The PDK used here is ASAP7 with modified .lib files: the timing, capacitance and power values were changed, while the .lef, .gds and wire RC files are unchanged. All results below are for the modified .lib, and differ from what the original PDK gives.

$ cat config.mk
export PLATFORM = asap7
export DESIGN_NAME = result_timer
export DESIGN_NICKNAME = d
export VERILOG_FILES = /design/src/rtl/answer_checker_result_timer.sv
export SDC_FILE = /design/constraint.sdc
export NUM_CORES = 1
export LEC_CHECK = 0
export BUFFER_PORTS_ARGS = -buffer_cell BUFx2_ASAP7_75t_R
export CELL_PAD_IN_SITES_DETAIL_PLACEMENT = 1
export CELL_PAD_IN_SITES_GLOBAL_PLACEMENT = 1
export CORE_AREA = 1 1 5.1 5.3
export CORNER = TC
export DETAILED_ROUTE_END_ITERATION = 10
export DIE_AREA = 0 0 6.1 6.3
export PLACE_DENSITY = 0.38
export REMOVE_ABC_BUFFERS = 1
export SLEW_MARGIN = 0
export SYNTH_ARGS = -nofsm -noshare
export SYNTH_HDL_FRONTEND = slang
export SYNTH_SLANG_ARGS = --single-unit
export TC_NLDM_LIB_FILES = /design/modified/asap7sc7p5t_AO_RVT_TT_nldm_211120.lib /design/modified/asap7sc7p5t_INVBUF_RVT_TT_nldm_220122.lib /design/modified/asap7sc7p5t_OA_RVT_TT_nldm_211120.lib /design/modified/asap7sc7p5t_SIMPLE_RVT_TT_nldm_211120.lib /design/modified/asap7sc7p5t_SEQ_RVT_TT_nldm_220123.lib
$ cat constraint.sdc
# times in ps, capacitances in fF
create_clock -name clk -period 283 [get_ports clk]
set_clock_uncertainty 20 [all_clocks]
set_input_delay 14.15 -clock clk [delete_from_list [all_inputs] [get_ports clk]]
set_output_delay 14.15 -clock clk [all_outputs]
set_load 1 [all_outputs]
$ cat src/rtl/answer_checker_result_timer.sv
// Result hold timer: loads CYCLES, counts down to zero, and flags the last
// held cycle so the controller leaves its SHOW state on that edge.
module result_timer #(
  parameter int unsigned CYCLES = 4
) (
  input  logic clk,
  input  logic rst,
  input  logic load,
  output logic done
);

  logic [3:0] count_q;
  logic [3:0] count_d;

  always_comb begin
    count_d = count_q;
    if (load) begin
      count_d = 4'(CYCLES);
    end else if (count_q != 4'd0) begin
      count_d = count_q - 4'd1;
    end
  end

  always_ff @(posedge clk) begin
    if (rst) begin
      count_q <= 4'd0;
    end else begin
      count_q <= count_d;
    end
  end

  assign done = (count_q == 4'd1);

endmodule

$ cat asap7_excerpts/config.mk
# Some lines of asap7/config.mk
# The design's config.mk overrides what is set with ?=.
export DONT_USE_CELLS          = *x1p*_ASAP7* *xp*_ASAP7*
export DONT_USE_CELLS          += SDF* ICG*
export MIN_ROUTING_LAYER       ?= M2
export MIN_CLK_ROUTING_LAYER   ?= M4
export MAX_ROUTING_LAYER       ?= M7
$ cat asap7_excerpts/tech.lef
# Some lines of asap7/lef/asap7_tech_1x_201209.lef
LAYER M2
  TYPE ROUTING ;
  DIRECTION HORIZONTAL ;
  WIDTH 0.018 ;
  PITCH 0.045 0.036 ;
END M2
LAYER M3
  TYPE ROUTING ;
  DIRECTION VERTICAL ;
  PITCH 0.036 ;
  WIDTH 0.018 ;
END M3
LAYER M4
  TYPE ROUTING ;
  DIRECTION HORIZONTAL ;
  PITCH 0.048 ;
  WIDTH 0.024 ;
END M4
LAYER M5
  TYPE ROUTING ;
  DIRECTION VERTICAL ;
  PITCH 0.048 ;
  WIDTH 0.024 ;
END M5
LAYER M6
  TYPE ROUTING ;
  DIRECTION HORIZONTAL ;
  PITCH 0.064 ;
  WIDTH 0.032 ;
END M6
LAYER M7
  TYPE ROUTING ;
  DIRECTION VERTICAL ;
  PITCH 0.064 ;
  WIDTH 0.032 ;
  TYPE ROUTING ;
  DIRECTION VERTICAL ;
END M7
# Some lines of asap7/lef/asap7sc7p5t_28_R_1x_220121a.lef
SITE asap7sc7p5t
  CLASS CORE ;
  SIZE 0.054 BY 0.270 ;
END asap7sc7p5t
$ cat asap7_excerpts/setRC.tcl
# Some lines of asap7/setRC.tcl
# Resistance in kohm and capacitance in fF, per um of wire. Final timing uses extracted values instead.
set_layer_rc -layer M2 -resistance 4.62311E-02 -capacitance 1.84542E-01
set_layer_rc -layer M3 -resistance 3.63251E-02 -capacitance 1.53955E-01
set_layer_rc -layer M4 -resistance 2.03083E-02 -capacitance 1.89434E-01
set_layer_rc -layer M5 -resistance 1.93005E-02 -capacitance 1.71593E-01
set_layer_rc -layer M6 -resistance 1.18619E-02 -capacitance 1.76146E-01
set_layer_rc -layer M7 -resistance 1.25311E-02 -capacitance 1.47030E-01
set_wire_rc -signal -resistance 3.23151E-02 -capacitance 1.73323E-01
set_wire_rc -clock -resistance 5.13971E-02 -capacitance 1.44549E-01
$ cat asap7_excerpts/modified/cells.lib
/* modified .lib: these are not the original PDK's values */
/* An excerpt, not the whole library; the values are the modified ones that the flow read. Cells:
   for some kinds of gate, the type with the most instances after synthesis of run 1. Some cells of
   the worst setup path after synthesis of run 1 are included. Some of that path's arcs have their
   delay table, with only the index points near the path's slews and loads. The other tables are
   samples, cut to their first index points. Units and nominal conditions, the same in each file,
   are given once. Other cells, attributes and tables are omitted. */
/* /design/modified/asap7sc7p5t_AO_RVT_TT_nldm_211120.lib (modified) */
library (asap7sc7p5t_AO_RVT_TT_nldm_211120) {
  delay_model : table_lookup;
  capacitive_load_unit (1,ff);
  leakage_power_unit : "1pW";
  time_unit : "1ps";
  voltage_unit : "1V";
  nom_voltage : 0.7;
  lu_table_template (delay_template_7x7_x1) {
    variable_1 : input_net_transition;
    variable_2 : total_output_net_capacitance;
  }
  power_lut_template (power_template_7x7_x1) {
    variable_1 : input_transition_time;
    variable_2 : total_output_net_capacitance;
  }
  cell (AOI211x1_ASAP7_75t_R) {
    area : 0.17496;
    leakage_power () {
      value : 111.437;
    }
    pin (Y) {
      direction : output;
      function : "(!A1 * !B * !C) + (!A2 * !B * !C)";
      timing () {
        related_pin : "A1";
        timing_sense : negative_unate;
        timing_type : combinational;
        cell_rise (delay_template_7x7_x1) {
          index_1 ("5, 10");
          index_2 ("0.72, 1.44, 2.88");
          values ( \
            "16.3407, 21.5021, 31.7677", \
            "17.9434, 23.1187, 33.4026" \
          );
        }
      }
      internal_power () {
        related_pin : "C";
        when : "(!A1 * !A2 * !B)";
        rise_power (power_template_7x7_x1) {
          index_1 ("5, 10");
          index_2 ("0.72, 1.44, 2.88");
          values ( \
            "0.239629, 0.242774, 0.245524", \
            "0.233768, 0.236803, 0.241387" \
          );
        }
      }
    }
    pin (A1) {
      direction : input;
      capacitance : 0.648868;
      rise_capacitance : 0.642555;
      fall_capacitance : 0.648868;
    }
    pin (A2) {
      direction : input;
      capacitance : 0.714996;
      rise_capacitance : 0.702526;
      fall_capacitance : 0.714996;
    }
    pin (B) {
      direction : input;
      capacitance : 0.695731;
      rise_capacitance : 0.684901;
      fall_capacitance : 0.695731;
    }
    pin (C) {
      direction : input;
      capacitance : 0.76171;
      rise_capacitance : 0.76171;
      fall_capacitance : 0.761173;
    }
  }
}
/* /design/modified/asap7sc7p5t_INVBUF_RVT_TT_nldm_220122.lib (modified) */
library (asap7sc7p5t_INVBUF_RVT_TT_nldm_211120) {
  lu_table_template (delay_template_7x7_x1) {
    variable_1 : input_net_transition;
    variable_2 : total_output_net_capacitance;
  }
  cell (INVx1_ASAP7_75t_R) {
    area : 0.04374;
    leakage_power () {
      value : 47.0661;
    }
    pin (Y) {
      direction : output;
      function : "!A";
    }
    pin (A) {
      direction : input;
      capacitance : 0.619928;
      rise_capacitance : 0.619928;
      fall_capacitance : 0.619647;
    }
  }
  cell (INVx2_ASAP7_75t_R) {
    area : 0.05832;
    pin (Y) {
      direction : output;
      function : "!A";
      timing () {
        related_pin : "A";
        timing_sense : negative_unate;
        timing_type : combinational;
        cell_rise (delay_template_7x7_x1) {
          index_1 ("20, 40, 80");
          index_2 ("1.44, 2.88");
          values ( \
            "12.0671, 16.1529", \
            "16.2071, 21.891", \
            "21.8271, 29.6944" \
          );
        }
      }
    }
    pin (A) {
      direction : input;
      capacitance : 1.19281;
      rise_capacitance : 1.19281;
      fall_capacitance : 1.19161;
    }
  }
}
/* /design/modified/asap7sc7p5t_OA_RVT_TT_nldm_211120.lib (modified) */
library (asap7sc7p5t_OA_RVT_TT_nldm_211120) {
  lu_table_template (delay_template_7x7_x1) {
    variable_1 : input_net_transition;
    variable_2 : total_output_net_capacitance;
  }
  cell (OA211x2_ASAP7_75t_R) {
    area : 0.11664;
    leakage_power () {
      value : 169.537;
    }
    pin (Y) {
      direction : output;
      function : "(A1 * B * C) + (A2 * B * C)";
      timing () {
        related_pin : "A1";
        timing_sense : positive_unate;
        timing_type : combinational;
        cell_rise (delay_template_7x7_x1) {
          index_1 ("5, 10");
          index_2 ("1.44, 2.88, 5.76");
          values ( \
            "28.9146, 33.5162, 41.1991", \
            "30.4633, 35.0707, 42.7444" \
          );
        }
      }
    }
    pin (A1) {
      direction : input;
      capacitance : 0.53202;
      rise_capacitance : 0.526604;
      fall_capacitance : 0.53202;
    }
    pin (A2) {
      direction : input;
      capacitance : 0.56343;
      rise_capacitance : 0.56315;
      fall_capacitance : 0.56343;
    }
    pin (B) {
      direction : input;
      capacitance : 0.429255;
      rise_capacitance : 0.429255;
      fall_capacitance : 0.422428;
    }
    pin (C) {
      direction : input;
      capacitance : 0.440855;
      rise_capacitance : 0.440855;
      fall_capacitance : 0.431483;
    }
  }
}
/* /design/modified/asap7sc7p5t_SIMPLE_RVT_TT_nldm_211120.lib (modified) */
library (asap7sc7p5t_SIMPLE_RVT_TT_nldm_211120) {
  lu_table_template (delay_template_7x7_x1) {
    variable_1 : input_net_transition;
    variable_2 : total_output_net_capacitance;
  }
  power_lut_template (power_template_7x7_x1) {
    variable_1 : input_transition_time;
    variable_2 : total_output_net_capacitance;
  }
  cell (AND2x2_ASAP7_75t_R) {
    area : 0.08748;
    leakage_power () {
      value : 95.863;
    }
    pin (Y) {
      direction : output;
      function : "(A * B)";
      internal_power () {
        related_pin : "B";
        rise_power (power_template_7x7_x1) {
          index_1 ("5, 10");
          index_2 ("1.44, 2.88");
          values ( \
            "0.210116, 0.219629", \
            "0.206058, 0.215466" \
          );
        }
      }
    }
    pin (A) {
      direction : input;
      capacitance : 0.517159;
      rise_capacitance : 0.517159;
      fall_capacitance : 0.50301;
    }
    pin (B) {
      direction : input;
      capacitance : 0.563165;
      rise_capacitance : 0.562847;
      fall_capacitance : 0.563165;
    }
  }
  cell (AND3x1_ASAP7_75t_R) {
    area : 0.08748;
    pin (Y) {
      direction : output;
      function : "(A * B * C)";
      timing () {
        related_pin : "A";
        timing_sense : positive_unate;
        timing_type : combinational;
        cell_fall (delay_template_7x7_x1) {
          index_1 ("40, 80, 160");
          index_2 ("0.72, 1.44");
          values ( \
            "37.4238, 41.8723", \
            "47.3381, 52.0867", \
            "60.292, 65.5371" \
          );
        }
      }
    }
    pin (A) {
      direction : input;
      capacitance : 0.631038;
      rise_capacitance : 0.630339;
      fall_capacitance : 0.631038;
    }
    pin (B) {
      direction : input;
      capacitance : 0.591726;
      rise_capacitance : 0.591726;
      fall_capacitance : 0.578978;
    }
    pin (C) {
      direction : input;
      capacitance : 0.59095;
      rise_capacitance : 0.59095;
      fall_capacitance : 0.577026;
    }
  }
  cell (NAND2x1_ASAP7_75t_R) {
    area : 0.08748;
    leakage_power () {
      value : 94.8849;
    }
    pin (Y) {
      direction : output;
      function : "(!A) + (!B)";
      timing () {
        related_pin : "A";
        timing_sense : negative_unate;
        timing_type : combinational;
        cell_rise (delay_template_7x7_x1) {
          index_1 ("5, 10, 20");
          index_2 ("0.72, 1.44");
          values ( \
            "13.4902, 17.3437", \
            "15.7203, 19.7002", \
            "20.4759, 24.3809" \
          );
        }
      }
    }
    pin (A) {
      direction : input;
      capacitance : 0.881263;
      rise_capacitance : 0.881263;
      fall_capacitance : 0.849034;
    }
    pin (B) {
      direction : input;
      capacitance : 0.881395;
      rise_capacitance : 0.88007;
      fall_capacitance : 0.881395;
    }
  }
  cell (NOR2x1_ASAP7_75t_R) {
    area : 0.08748;
    leakage_power () {
      value : 102.578;
    }
    pin (Y) {
      direction : output;
      function : "(!A * !B)";
      timing () {
        related_pin : "A";
        timing_sense : negative_unate;
        timing_type : combinational;
        cell_rise (delay_template_7x7_x1) {
          index_1 ("5, 10, 20");
          index_2 ("0.72, 1.44, 2.88");
          values ( \
            "14.7189, 19.1684, 27.9339", \
            "17.1035, 21.5881, 30.3992", \
            "20.8895, 25.8797, 34.7381" \
          );
        }
      }
    }
    pin (A) {
      direction : input;
      capacitance : 1.09148;
      rise_capacitance : 1.05048;
      fall_capacitance : 1.09148;
    }
    pin (B) {
      direction : input;
      capacitance : 1.10873;
      rise_capacitance : 1.10873;
      fall_capacitance : 1.10603;
    }
  }
  cell (OR4x1_ASAP7_75t_R) {
    area : 0.10206;
    leakage_power () {
      value : 87.9386;
    }
    pin (Y) {
      direction : output;
      function : "(A) + (B) + (C) + (D)";
      timing () {
        related_pin : "D";
        timing_sense : positive_unate;
        timing_type : combinational;
        cell_fall (delay_template_7x7_x1) {
          index_1 ("10, 20, 40");
          index_2 ("0.72, 1.44");
          values ( \
            "53.5121, 59.2748", \
            "56.1596, 61.9519", \
            "61.0049, 66.7803" \
          );
        }
      }
    }
    pin (A) {
      direction : input;
      capacitance : 0.435208;
      rise_capacitance : 0.435208;
      fall_capacitance : 0.432524;
    }
    pin (B) {
      direction : input;
      capacitance : 0.402854;
      rise_capacitance : 0.394984;
      fall_capacitance : 0.402854;
    }
    pin (C) {
      direction : input;
      capacitance : 0.399877;
      rise_capacitance : 0.392031;
      fall_capacitance : 0.399877;
    }
    pin (D) {
      direction : input;
      capacitance : 0.414079;
      rise_capacitance : 0.404998;
      fall_capacitance : 0.414079;
    }
  }
}
/* /design/modified/asap7sc7p5t_SEQ_RVT_TT_nldm_220123.lib (modified) */
library (asap7sc7p5t_SEQ_RVT_TT_nldm_220123) {
  lu_table_template (delay_template_7x7) {
    variable_1 : input_net_transition;
    variable_2 : total_output_net_capacitance;
  }
  power_lut_template (passive_power_template_7x1) {
    variable_1 : input_transition_time;
  }
  cell (DFFHQNx1_ASAP7_75t_R) {
    area : 0.2916;
    leakage_power () {
      value : 220.548;
    }
    pin (QN) {
      direction : output;
      function : "IQN";
      timing () {
        related_pin : "CLK";
        timing_sense : non_unate;
        timing_type : rising_edge;
        cell_fall (delay_template_7x7) {
          index_1 ("5, 10");
          index_2 ("2.88, 5.76, 11.52");
          values ( \
            "69.555, 84.218, 108.563", \
            "71.6061, 86.2696, 110.609" \
          );
        }
      }
    }
    pin (CLK) {
      direction : input;
      capacitance : 0.50322;
      rise_capacitance : 0.502935;
      fall_capacitance : 0.50322;
      internal_power () {
        when : "(!D * !QN)";
        fall_power (passive_power_template_7x1) {
          index_1 ("5, 10");
          values ( \
            "0.619744, 0.616037" \
          );
        }
      }
    }
    pin (D) {
      direction : input;
      capacitance : 0.592351;
      rise_capacitance : 0.592351;
      fall_capacitance : 0.589048;
    }
    ff (IQN,IQNN) {
      clocked_on : "CLK";
      next_state : "!D";
    }
  }
}
The following results are with the modified .lib, not the original.
; ---- Word level (Yosys, flattened, before mapping)
; Cells that the tools add are included.
[totals]
reg_bits = 4
latchBits = 0
ram_bits = 0
rom_bits = 0
in_bits = 3
output_inout_bits = 1
elab_cells = 9
n_memories = 0
[classes]
addsub = 1
mul = 0
n_div = 0
n_lt_le_gt_ge = 0
n_eq_ne = 1
n_shift = 0
n_mux = 2
bitwise = 0
reduce_logical = 3
[ops]
columns = op, count
row1 = 2-to-1 mux 3 bit, 2
row2 = "== test 4 x 1 -> 1 bit, second input constant", 1
row3 = nonzero test 4 bit, 1
row4 = "subtractor 4 x 1 -> 4 bit, second input constant", 1
row5 = nonzero test 2 bit, 1
row6 = OR reduction 2 bit, 1

; ---- Logic depth before layout (Yosys ltp)
; Gate-level depths: netlist of run 1.
[logic_depth]
ltp_word = 3
ltp_mapped = 3
depth_no_buf = 3

; ---- Worst setup path after synthesis of run 1
; No wires, ideal clock.
[synth_path]
path_type = register to register
from = register count_q[2]
to = register count_q[0]
setup_ps = 23.8
arrival_time_ps = 177.4
setup_slack_ps = 61.8
stages_incl_launch_ff = 4
n_path_buf = 0
synth_period_minus_slack_ps = 221.2
path_cell_list = DFFHQNx1 -> AND3x1 -> OR4x1 -> INVx2
[synth_between]
elab_chain_len = 1
[synth_lines]
columns = element, line
row1 = start: declaration, 12  ; logic [3:0] count_q;
row2 = start signal: assignment, 28  ; count_q <= count_d;
row3 = nonzero test 4 bit, 19  ; end else if (count_q != 4'd0) begin
; No other way between the ends.
; A chain may end at the register's enable or synchronous reset.

; ---- Final worst setup path of run 1
[layout_path]
from = register count_q[2]
to = output port done
[layout_between]
elab_chain_len = 1
[layout_lines]
columns = element, line
row1 = == test 4 x 1 -> 1 bit, 32  ; assign done = (count_q == 4'd1);
row2 = end: declaration, 9  ; output logic done
; No other way between the ends.

; ---- The excerpt's cells in the synthesized netlist of run 1
[synth_cells_by_type]
columns = lib_cell, count, total_area_um2
row1 = DFFHQNx1, 4, 1.166
row2 = INVx1, 3, 0.131
row3 = AOI211x1, 2, 0.350
row4 = AND2x2, 2, 0.175
row5 = OA211x2, 1, 0.117
row6 = OR4x1, 1, 0.102
row7 = AND3x1, 1, 0.087
row8 = NAND2x1, 1, 0.087
row9 = NOR2x1, 1, 0.087
row10 = INVx2, 1, 0.058
row11 = other types (3), 4, 0.350
row12 = total, 21, 2.712

; ---- Cell delays on the worst setup path before layout of run 1
; No wires, ideal clock.
[synth_path_start]
path_type = register to register
launch_clk_at_ps = 0.0
[synth_arcs]
columns = lib_cell, arc, edges, input_transition_ps, output_load_fF, arc_delay_ps, out_arrival_ps
row1 = DFFHQNx1, CLK -> QN, rise -> fall, 0.0, 3.02, 68.2, 68.2
row2 = AND3x1, A -> Y, fall -> fall, 42.3, 0.98, 39.6, 107.8
row3 = OR4x1, D -> Y, fall -> fall, 17.2, 1.19, 59.2, 167.0
row4 = INVx2, A -> Y, fall -> rise, 24.8, 0.59, 10.4, 177.4
[synth_capture]
arrival_time_ps = 177.4
t_required_ps = 239.2
setup_slack_ps = 61.8

The following results are with the modified .lib, not the original.
==> reports/qor.yml, run 1 <==
grt:
  grt_pass1_wl_um: 96
  grt_remaining_overflow: 0
  grt_max_degree: 6
  grt_pass1_vias: 222
  track_usage: 0.0217
finish:
  regMostFlops: "count_q"
  drive_gt1_frac: 0.484
  multiInputGateArea_sq_um: 1.36
  fillers: 98
  largest_register_ffs: 4
  n_antenna_cell: 0
  fin_util: 0.263
  syn_to_final_growth_pct: 59.1
  mostFrequentLayoutCell: "BUFx2"
  top_regs: "count_q (4)"
  seqCellArea_sq_um: 1.17
  nets: 36
  mostFrequentLayoutCells: "BUFx2 (10), DFFHQNx1 (4), INVx1 (3)"
timing:
  fin_ws_ps: 22.1
  rsz0062_at_grt: "false"
  fin_hold_ws_ps: 9.05
  setup_viol: 0
  min_period_over_period: 0.922
  max_freq_ghz: 3.83
  finalMaxSlewViolations: 0
  hold_viol: 0
  post-route-min-period_ps: 261
  setup_tns_ps: 0
  worst_slew_pin_slew_ps: 50.8
  maxSlewHeadroom: 0.841
die:
  die_width_um: 6.10
  dieArea_sq_um: 38.4
  start_util: 0.165
  pin_count: 4
  coreArea_sq_um: 16.4
  rows: 15
  fp.dieH_um: 6.30
route:
  avgViaCountPerCell: 3.46
  ant_nets: 0
  wl_um: 52
  vias: 211
  drt_first_iter_violations: 0
  wl_per_cell_um: 0.852
  drc: 0
  drt_pass1_iterations: 1
placed_design:
  io_buffer_count: 3
  dp_hpwl_um: 38.5
  place_congestion: 0.458
  place_ws_ps: 54.0
setup_path:
  reg2reg_from: "count_q[2]"
  crit_type: "reg2out"
  reg2reg_to: "count_q[0]"
  worstPathArrival_ps: 227
  path_buf_inv: 1
  critical_path.max_fanout: 5
  r2r_slack_ps: 59
  r2r_cells: 3
  crit_family: "simple AND/OR/NAND/NOR gates"
  worstPathCellList: "AND3x1 > AND2x2 > BUFx2"
  worst_ep_required_time_ps: 249
  end_kind: "output port"
  cp-start-kind: "register"
  cp_slowest_stage_delay_ps: 76
  critPathSlowestCell: "DFFHQNx1"
yosys:
  synthCells: 21
  yosysTopAreaCell: "DFFHQNx1"
  synthXorXnorAreaFrac: 0
  yosysWarningCount: 1
  yosys.area_share.adder: 0
  netlist_area_sq_um: 2.71
  synth_compound_area_frac: 0.237
  synth_seq_cells: 4
  ys_top_cells_by_area: "DFFHQNx1 (43%), AOI211x1 (13%), AND2x2 (6.5%), AO21x1 (6.5%), INVx1 (4.8%)"
  yosys.area_share.simple: 0.263
  synth.avg_cell_area_sq_um: 0.129
  synth_cell_type_count: 13
  yosysSeqAreaShare: 0.430
  synth_comb_area_leader: "simple AND/OR/NAND/NOR gates"
  yosysTopAreaCellShare: 0.430
pwr:
  fin_total_pwr_uw: 51.6
  power_density_nw_per_um2: 12000
  vdd_ir_drop_max_v: 0.00104
  leakagePower_nw: 2.71
clock_tree:
  clk_latency_ps: 35
  cts_htree_levels: 1
  numCtsBuffers: 3
  cts_setup_buffers: 0
  root_buffer: "BUFx2"
  clockBufferDepth: 2
  clk_pin_slew_ps: 10
  cts_tree: "done"
  clkSinkCount: 4
hold_path:
  holdCritPathClass: "in2reg"
  hp-start: "rst"
  whs_path_depth: 4
  holdPathEnd: "count_q[2]"
outcome:
  status: "finished clean"
run:
  cap_violations: 0
cell usage after synthesis, drive strengths merged:
cell / n
AOI211: 2
NOR2: 1
OA211: 1
AND3: 1
DFFHQN: 4
AO21: 2
OR4: 1
INV: 4
AND2: 2
OR2: 1
NAND2: 1
OR3: 1
layer usage:
metal  GRT usage  wire [um]
M4        0.0115          3
M6             0          0
M2        0.0470         24
M5        0.0218          3
M3        0.0301         21
M7             0          0
per-stage QoR:
stage / std cells / area, sq um
2_1_floorplan: 21 / 2.71
3_3_place_gp: 54 / 3.81
3_5_place_dp: 54 / 3.81
4_1_cts: 61 / 4.32
5_1_grt: 61 / 4.32
6_report: 61 / 4.32
worst min-delay path, delay by kind of cell:
| kind | cells | cell delay [ps] |
|---|---|---|
| buf+inv | 3 | 52 |
| compound gates | 1 | 11 |
how the worst max path moves through the flow:
stage,start,slack (ps),end,cells after the start
after floorplan,count_q[2],62,count_q[0],3
after global placement,count_q[2],55,count_q[0],3
after detailed placement,count_q[2],54,count_q[0],3
after CTS,count_q[2],21,done,3
after global routing,count_q[2],13,done,3
final,count_q[2],22,done,3
final cells by class:
class                           instances  area share
Sequential cell                         4       0.270
Clock buffer                            3      0.0507
Timing Repair Buffer                    7       0.118
Tap cell                               30       0.203
Multi-Input combinational cell         13       0.314
Inverter                                4      0.0439
kinds of logic after synthesis:
kind of cell / Yosys count
AOI/OAI and AO/OA: 5
buffers and inverters: 4
DFF: 4
and+or+nand+nor: 8
power by group:
part | leakage (nW) | internal, mW | switching (mW)
combinational | 1.70 | 0.00432 | 0.00225
clock | 0.158 | 0.0184 | 0.00649
sequential | 0.855 | 0.0193 | 0.000843
timing repair:
action,CTS,global route
hold endpoints to repair,3,0
hold buffers,4,0
resized for setup,0,0
No activity file was read; power rests on OpenSTA's default activity.
==> run 2: changes to the inputs <==
--- a/config.mk
+++ b/config.mk
@@ -12,7 +12,7 @@
 export CORNER = TC
 export DETAILED_ROUTE_END_ITERATION = 10
 export DIE_AREA = 0 0 6.1 6.3
-export PLACE_DENSITY = 0.38
+export PLACE_DENSITY_LB_ADDON = 0.1
 export REMOVE_ABC_BUFFERS = 1
 export SLEW_MARGIN = 0
 export SYNTH_ARGS = -nofsm -noshare
The following results are with the modified .lib, not the original.
==> run 2 against run 1 <==
Maximum frequency decreased by 0.11%. Count of clock-buffer cells in the layout unchanged. Power increased by 0.41%. Routed wire length decreased by 5.8%. Global-route usage about the same. Combinational power about the same. Clock power about the same. Critical path depth unchanged. Flip-flop and latch count unchanged. Via count decreased by 0.47%. Largest cell class unchanged.
==> reports/qor.yml, run 2 (synthesized netlist as in run 1, its figures left out) <==
hold_path:
  holdCritPathClass: "in2reg"
die:
  fp.dieH_um: 6.30
  coreArea_sq_um: 16.4
  die_width_um: 6.10
  rows: 15
  dieArea_sq_um: 38.4
  pin_count: 4
  start_util: 0.165
timing:
  setup_tns_ps: 0
  post-route-min-period_ps: 261
  min_period_over_period: 0.923
  worst_slew_pin_slew_ps: 50.3
  setup_viol: 0
  maxSlewHeadroom: 0.843
  rsz0062_at_grt: "false"
  fin_hold_ws_ps: 8.48
  hold_viol: 0
  finalMaxSlewViolations: 0
  max_freq_ghz: 3.83
clock_tree:
  clk_latency_ps: 36
  numCtsBuffers: 3
  cts_setup_buffers: 0
  root_buffer: "BUFx2"
  clockBufferDepth: 2
  ctsResizeCount: 0
  cts_tree: "done"
  clkSinkCount: 4
  cts_htree_levels: 1
  clk_pin_slew_ps: 10
route:
  drc: 0
  avgViaCountPerCell: 3.44
  ant_nets: 0
  vias: 210
  drt_first_iter_violations: 0
  wl_per_cell_um: 0.803
  drt_pass1_iterations: 1
  wl_um: 49
pwr:
  vdd_ir_drop_max_v: 0.000937
  fin_total_pwr_uw: 51.8
  leakagePower_nw: 2.71
  power_density_nw_per_um2: 12000
setup_path:
  crit_family: "simple AND/OR/NAND/NOR gates"
  cp_slowest_stage_delay_ps: 75
  critPathSlowestCell: "DFFHQNx1"
  path_buf_inv: 1
  cp-start-kind: "register"
  critical_path.max_fanout: 5
  end_kind: "output port"
  crit_type: "reg2out"
  worstPathArrival_ps: 227
  worst_ep_required_time_ps: 249
  worstPathCellList: "AND3x1 > AND2x2 > BUFx2"
finish:
  fillers: 97
  mostFrequentLayoutCell: "BUFx2"
  drive_gt1_frac: 0.484
  fin_area_sq_um: 4.32
  regMostFlops: "count_q"
  mostFrequentLayoutCells: "BUFx2 (10), DFFHQNx1 (4), INVx1 (3)"
  n_antenna_cell: 0
  syn_to_final_growth_pct: 59.1
  seqCellArea_sq_um: 1.17
  multiInputGateArea_sq_um: 1.36
  top_regs: "count_q (4)"
  largest_register_ffs: 4
  nets: 36
grt:
  grt_pass1_vias: 229
  grt_max_degree: 6
  grt_pass1_wl_um: 89
  track_usage: 0.0213
  grt_remaining_overflow: 0
placed_design:
  dp_hpwl_um: 38.4
  place_congestion: 0.460
  io_buffer_count: 3
  dpl_cell_area_sq_um: 3.81
outcome:
  status: "finished clean"
run:
  cap_violations: 0
## run 2: cell counts in the layout (fill, tap and decap cells not counted)
No cell type changed its count.
## run 2: final timing paths
check | start | cells after the start | slack, ps | to
setup / recovery | count_q[2] | 3 | 22 | done
hold / removal | rst | 4 | 8 | count_q[1]
setup reg to reg | count_q[2] | 3 | 58 | count_q[0]
hold reg to reg | count_q[2] | 2 | 74 | count_q[3]
## run 2: worst reg2reg max path, stage delays in order (launching register included)
cell and delay (ps):
DFFHQNx1 74, AND3x1 43, OR4x1 61, INVx2 11
## run 2: power breakdown
| part | leakage (nW) | switching (mW) | total [mW] | internal [mW] |
|---|---|---|---|---|
| registers | 0.855 | 0.000852 | 0.0201 | 0.0193 |
| logic | 1.70 | 0.00226 | 0.00659 | 0.00432 |
| clock network | 0.158 | 0.00668 | 0.0251 | 0.0184 |
## run 2: area by class of cell
cell class              count  area share
clock buffers               3      0.0507
inverters                   4      0.0439
multi-input cells          13       0.314
flip-flops and latches      4       0.270
well taps                  30       0.203
repair buffers              7       0.118
## run 2: per-stage QoR
stage,std cells,setup slack (ps),utilization
floorplan,21,61.8,-
global placement,54,53.4,0.232
detailed placement,54,52.6,0.232
CTS,61,19.8,0.263
global route,61,11.8,0.263
finish,61,21.8,0.263
## run 2: per-layer routing
layer | GRT usage | routed length [um] | part of all wire | vias to the layer above
M4 | 0.0149 | 3 | 0.061 | 8
M6 | 0 | 0 | 0 | 0
M5 | 0.0250 | 4 | 0.082 | 0
M1 | - | - | - | 91
M2 | 0.0358 | 19 | 0.39 | 103
M3 | 0.0325 | 22 | 0.45 | 8
M7 | 0 | 0 | 0 | -
## run 2: what timing repair did
action                                 in CTS  in global routing
endpoints found under the hold margin       3                  0
hold buffers                                4                  0
setup endpoints to repair                   0                  0
==> run 3: changes to the inputs <==
==> constraint.sdc (replaced) <==
# times in ps, capacitances in fF
create_clock -name clk -period 290 [get_ports clk]
set_clock_uncertainty 20 [all_clocks]
set_input_delay 14.5 -clock clk [delete_from_list [all_inputs] [get_ports clk]]
set_output_delay 14.5 -clock clk [all_outputs]
set_load 1 [all_outputs]
The following results are with the modified .lib, not the original.
==> run 3 against run 2 <==
Non-clock buffer count is the same. Combinational power down 4.6%. Sequential share of layout area unchanged. Final cell count unchanged. Critical path depth stayed put. First-iteration DRC count rose by 3. Die area unchanged. Clock power shrank 3%. Critical path type unchanged. Highest routed layer unchanged.
==> reports/qor.yml, run 3 (synthesized netlist as in run 1, its figures left out) <==
outcome:
  status: "finished clean"
finish:
  fin_util: 0.263
  mostFrequentLayoutCells: "BUFx2 (10), DFFHQNx1 (4), INVx1 (3)"
  mostFrequentLayoutCell: "BUFx2"
  drive_gt1_frac: 0.484
  fin_area_sq_um: 4.32
  syn_to_final_growth_pct: 59.1
  top_regs: "count_q (4)"
  n_antenna_cell: 0
  largest_register_ffs: 4
  regMostFlops: "count_q"
  nets: 36
grt:
  grt_max_degree: 6
  grt_pass1_wl_um: 78
  grt_pass1_vias: 214
  track_usage: 0.0192
  grt_remaining_overflow: 0
timing:
  worst_slew_pin_slew_ps: 49.7
  post-route-min-period_ps: 261
  max_freq_ghz: 3.83
  finalMaxSlewViolations: 0
  min_period_over_period: 0.899
  rsz0062_at_grt: "false"
  fin_ws_ps: 29.2
  setup_viol: 0
  hold_viol: 0
  setup_tns_ps: 0
  maxSlewHeadroom: 0.845
route:
  wl_um: 45
  vias: 201
  wl_per_cell_um: 0.738
  drt_first_iter_violations: 3
  m3_wirelength_um: 19
  avgViaCountPerCell: 3.30
  route.m4.wl_um: 3
  drc: 0
  wirelength_m2_um: 17
  drt_pass1_iterations: 2
  ant_nets: 0
die:
  start_util: 0.165
  pin_count: 4
  die_width_um: 6.10
  rows: 15
  fp.dieH_um: 6.30
  dieArea_sq_um: 38.4
  coreArea_sq_um: 16.4
clock_tree:
  numCtsBuffers: 3
  root_buffer: "BUFx2"
  cts_tree: "done"
  cts_htree_levels: 1
  clk_latency_ps: 36
  clkSinkCount: 4
  cts_setup_buffers: 0
  ctsResizeCount: 0
  clk_pin_slew_ps: 10
  clockBufferDepth: 2
pwr:
  power_density_nw_per_um2: 11700
  fin_total_pwr_uw: 50.4
  leakagePower_nw: 2.75
  vdd_ir_drop_max_v: 0.000955
setup_path:
  crit_type: "reg2out"
  critical_path.max_fanout: 5
  cp-start-kind: "register"
  cp_slowest_stage_delay_ps: 75
  end_kind: "output port"
  worst_ep_required_time_ps: 256
  critPathSlowestCell: "DFFHQNx1"
  worstPathCellList: "AND3x1 > AND2x2 > BUFx2"
  worstPathArrival_ps: 226
placed_design:
  io_buffer_count: 3
  place_ws_ps: 60.7
  dpl_cell_area_sq_um: 3.81
  place_congestion: 0.463
hold_path:
  holdCritPathClass: "in2reg"
run:
  cap_violations: 0
==> run 3: stage by stage <==
stage	hold slack, ps	cells
after floorplan	-9.81	21
after global placement	16.0	54
after detailed placement	16.5	54
after CTS	10.1	61
after global routing	11.1	61
final	8.73	61
==> run 3: path summary, 6_finish.rpt <==
kind	startpoint	to	slack, ps	cells after the start
worst min register to register	count_q[2]	count_q[3]	74	2
worst max register to register	count_q[2]	count_q[0]	65	3
worst max-delay path	count_q[2]	done	29	3
worst min-delay path	rst	count_q[2]	9	4
==> run 3: report_power, final <==
group          switching [mW]  internal, mW
Clock                 0.00649        0.0179
Combinational         0.00215       0.00414
Sequential           0.000817        0.0188
Total                 0.00946        0.0409
==> run 3: cell type report <==
type / instances / area [sq um]
clock buffer: 3 / 0.219
sequential: 4 / 1.17
tap: 30 / 0.875
fill: 108 / 12.1
inverter: 4 / 0.190
timing repair buffer: 7 / 0.510
multi-input combinational: 13 / 1.36
==> run 3: layer usage <==
layer | up-vias | global-route usage | share of wire
M1 | 91 | - | -
M2 | 96 | 0.0306 | 0.38
M3 | 7 | 0.0285 | 0.42
M4 | 7 | 0.0115 | 0.067
M5 | 0 | 0.0272 | 0.11
M6 | 0 | 0 | 0
M7 | - | 0 | 0
==> run 3: timing repair <==
action,4_1_cts,5_1_grt
setup endpoints to repair,0,0
hold endpoints to repair,3,0
hold buffers,4,0
==> run 3: critical path, delay by kind of cell (launching register included) <==
kind | cells | cell delay, ps
flops | 1 | 75
simple gates | 2 | 95
buf+inv | 1 | 20
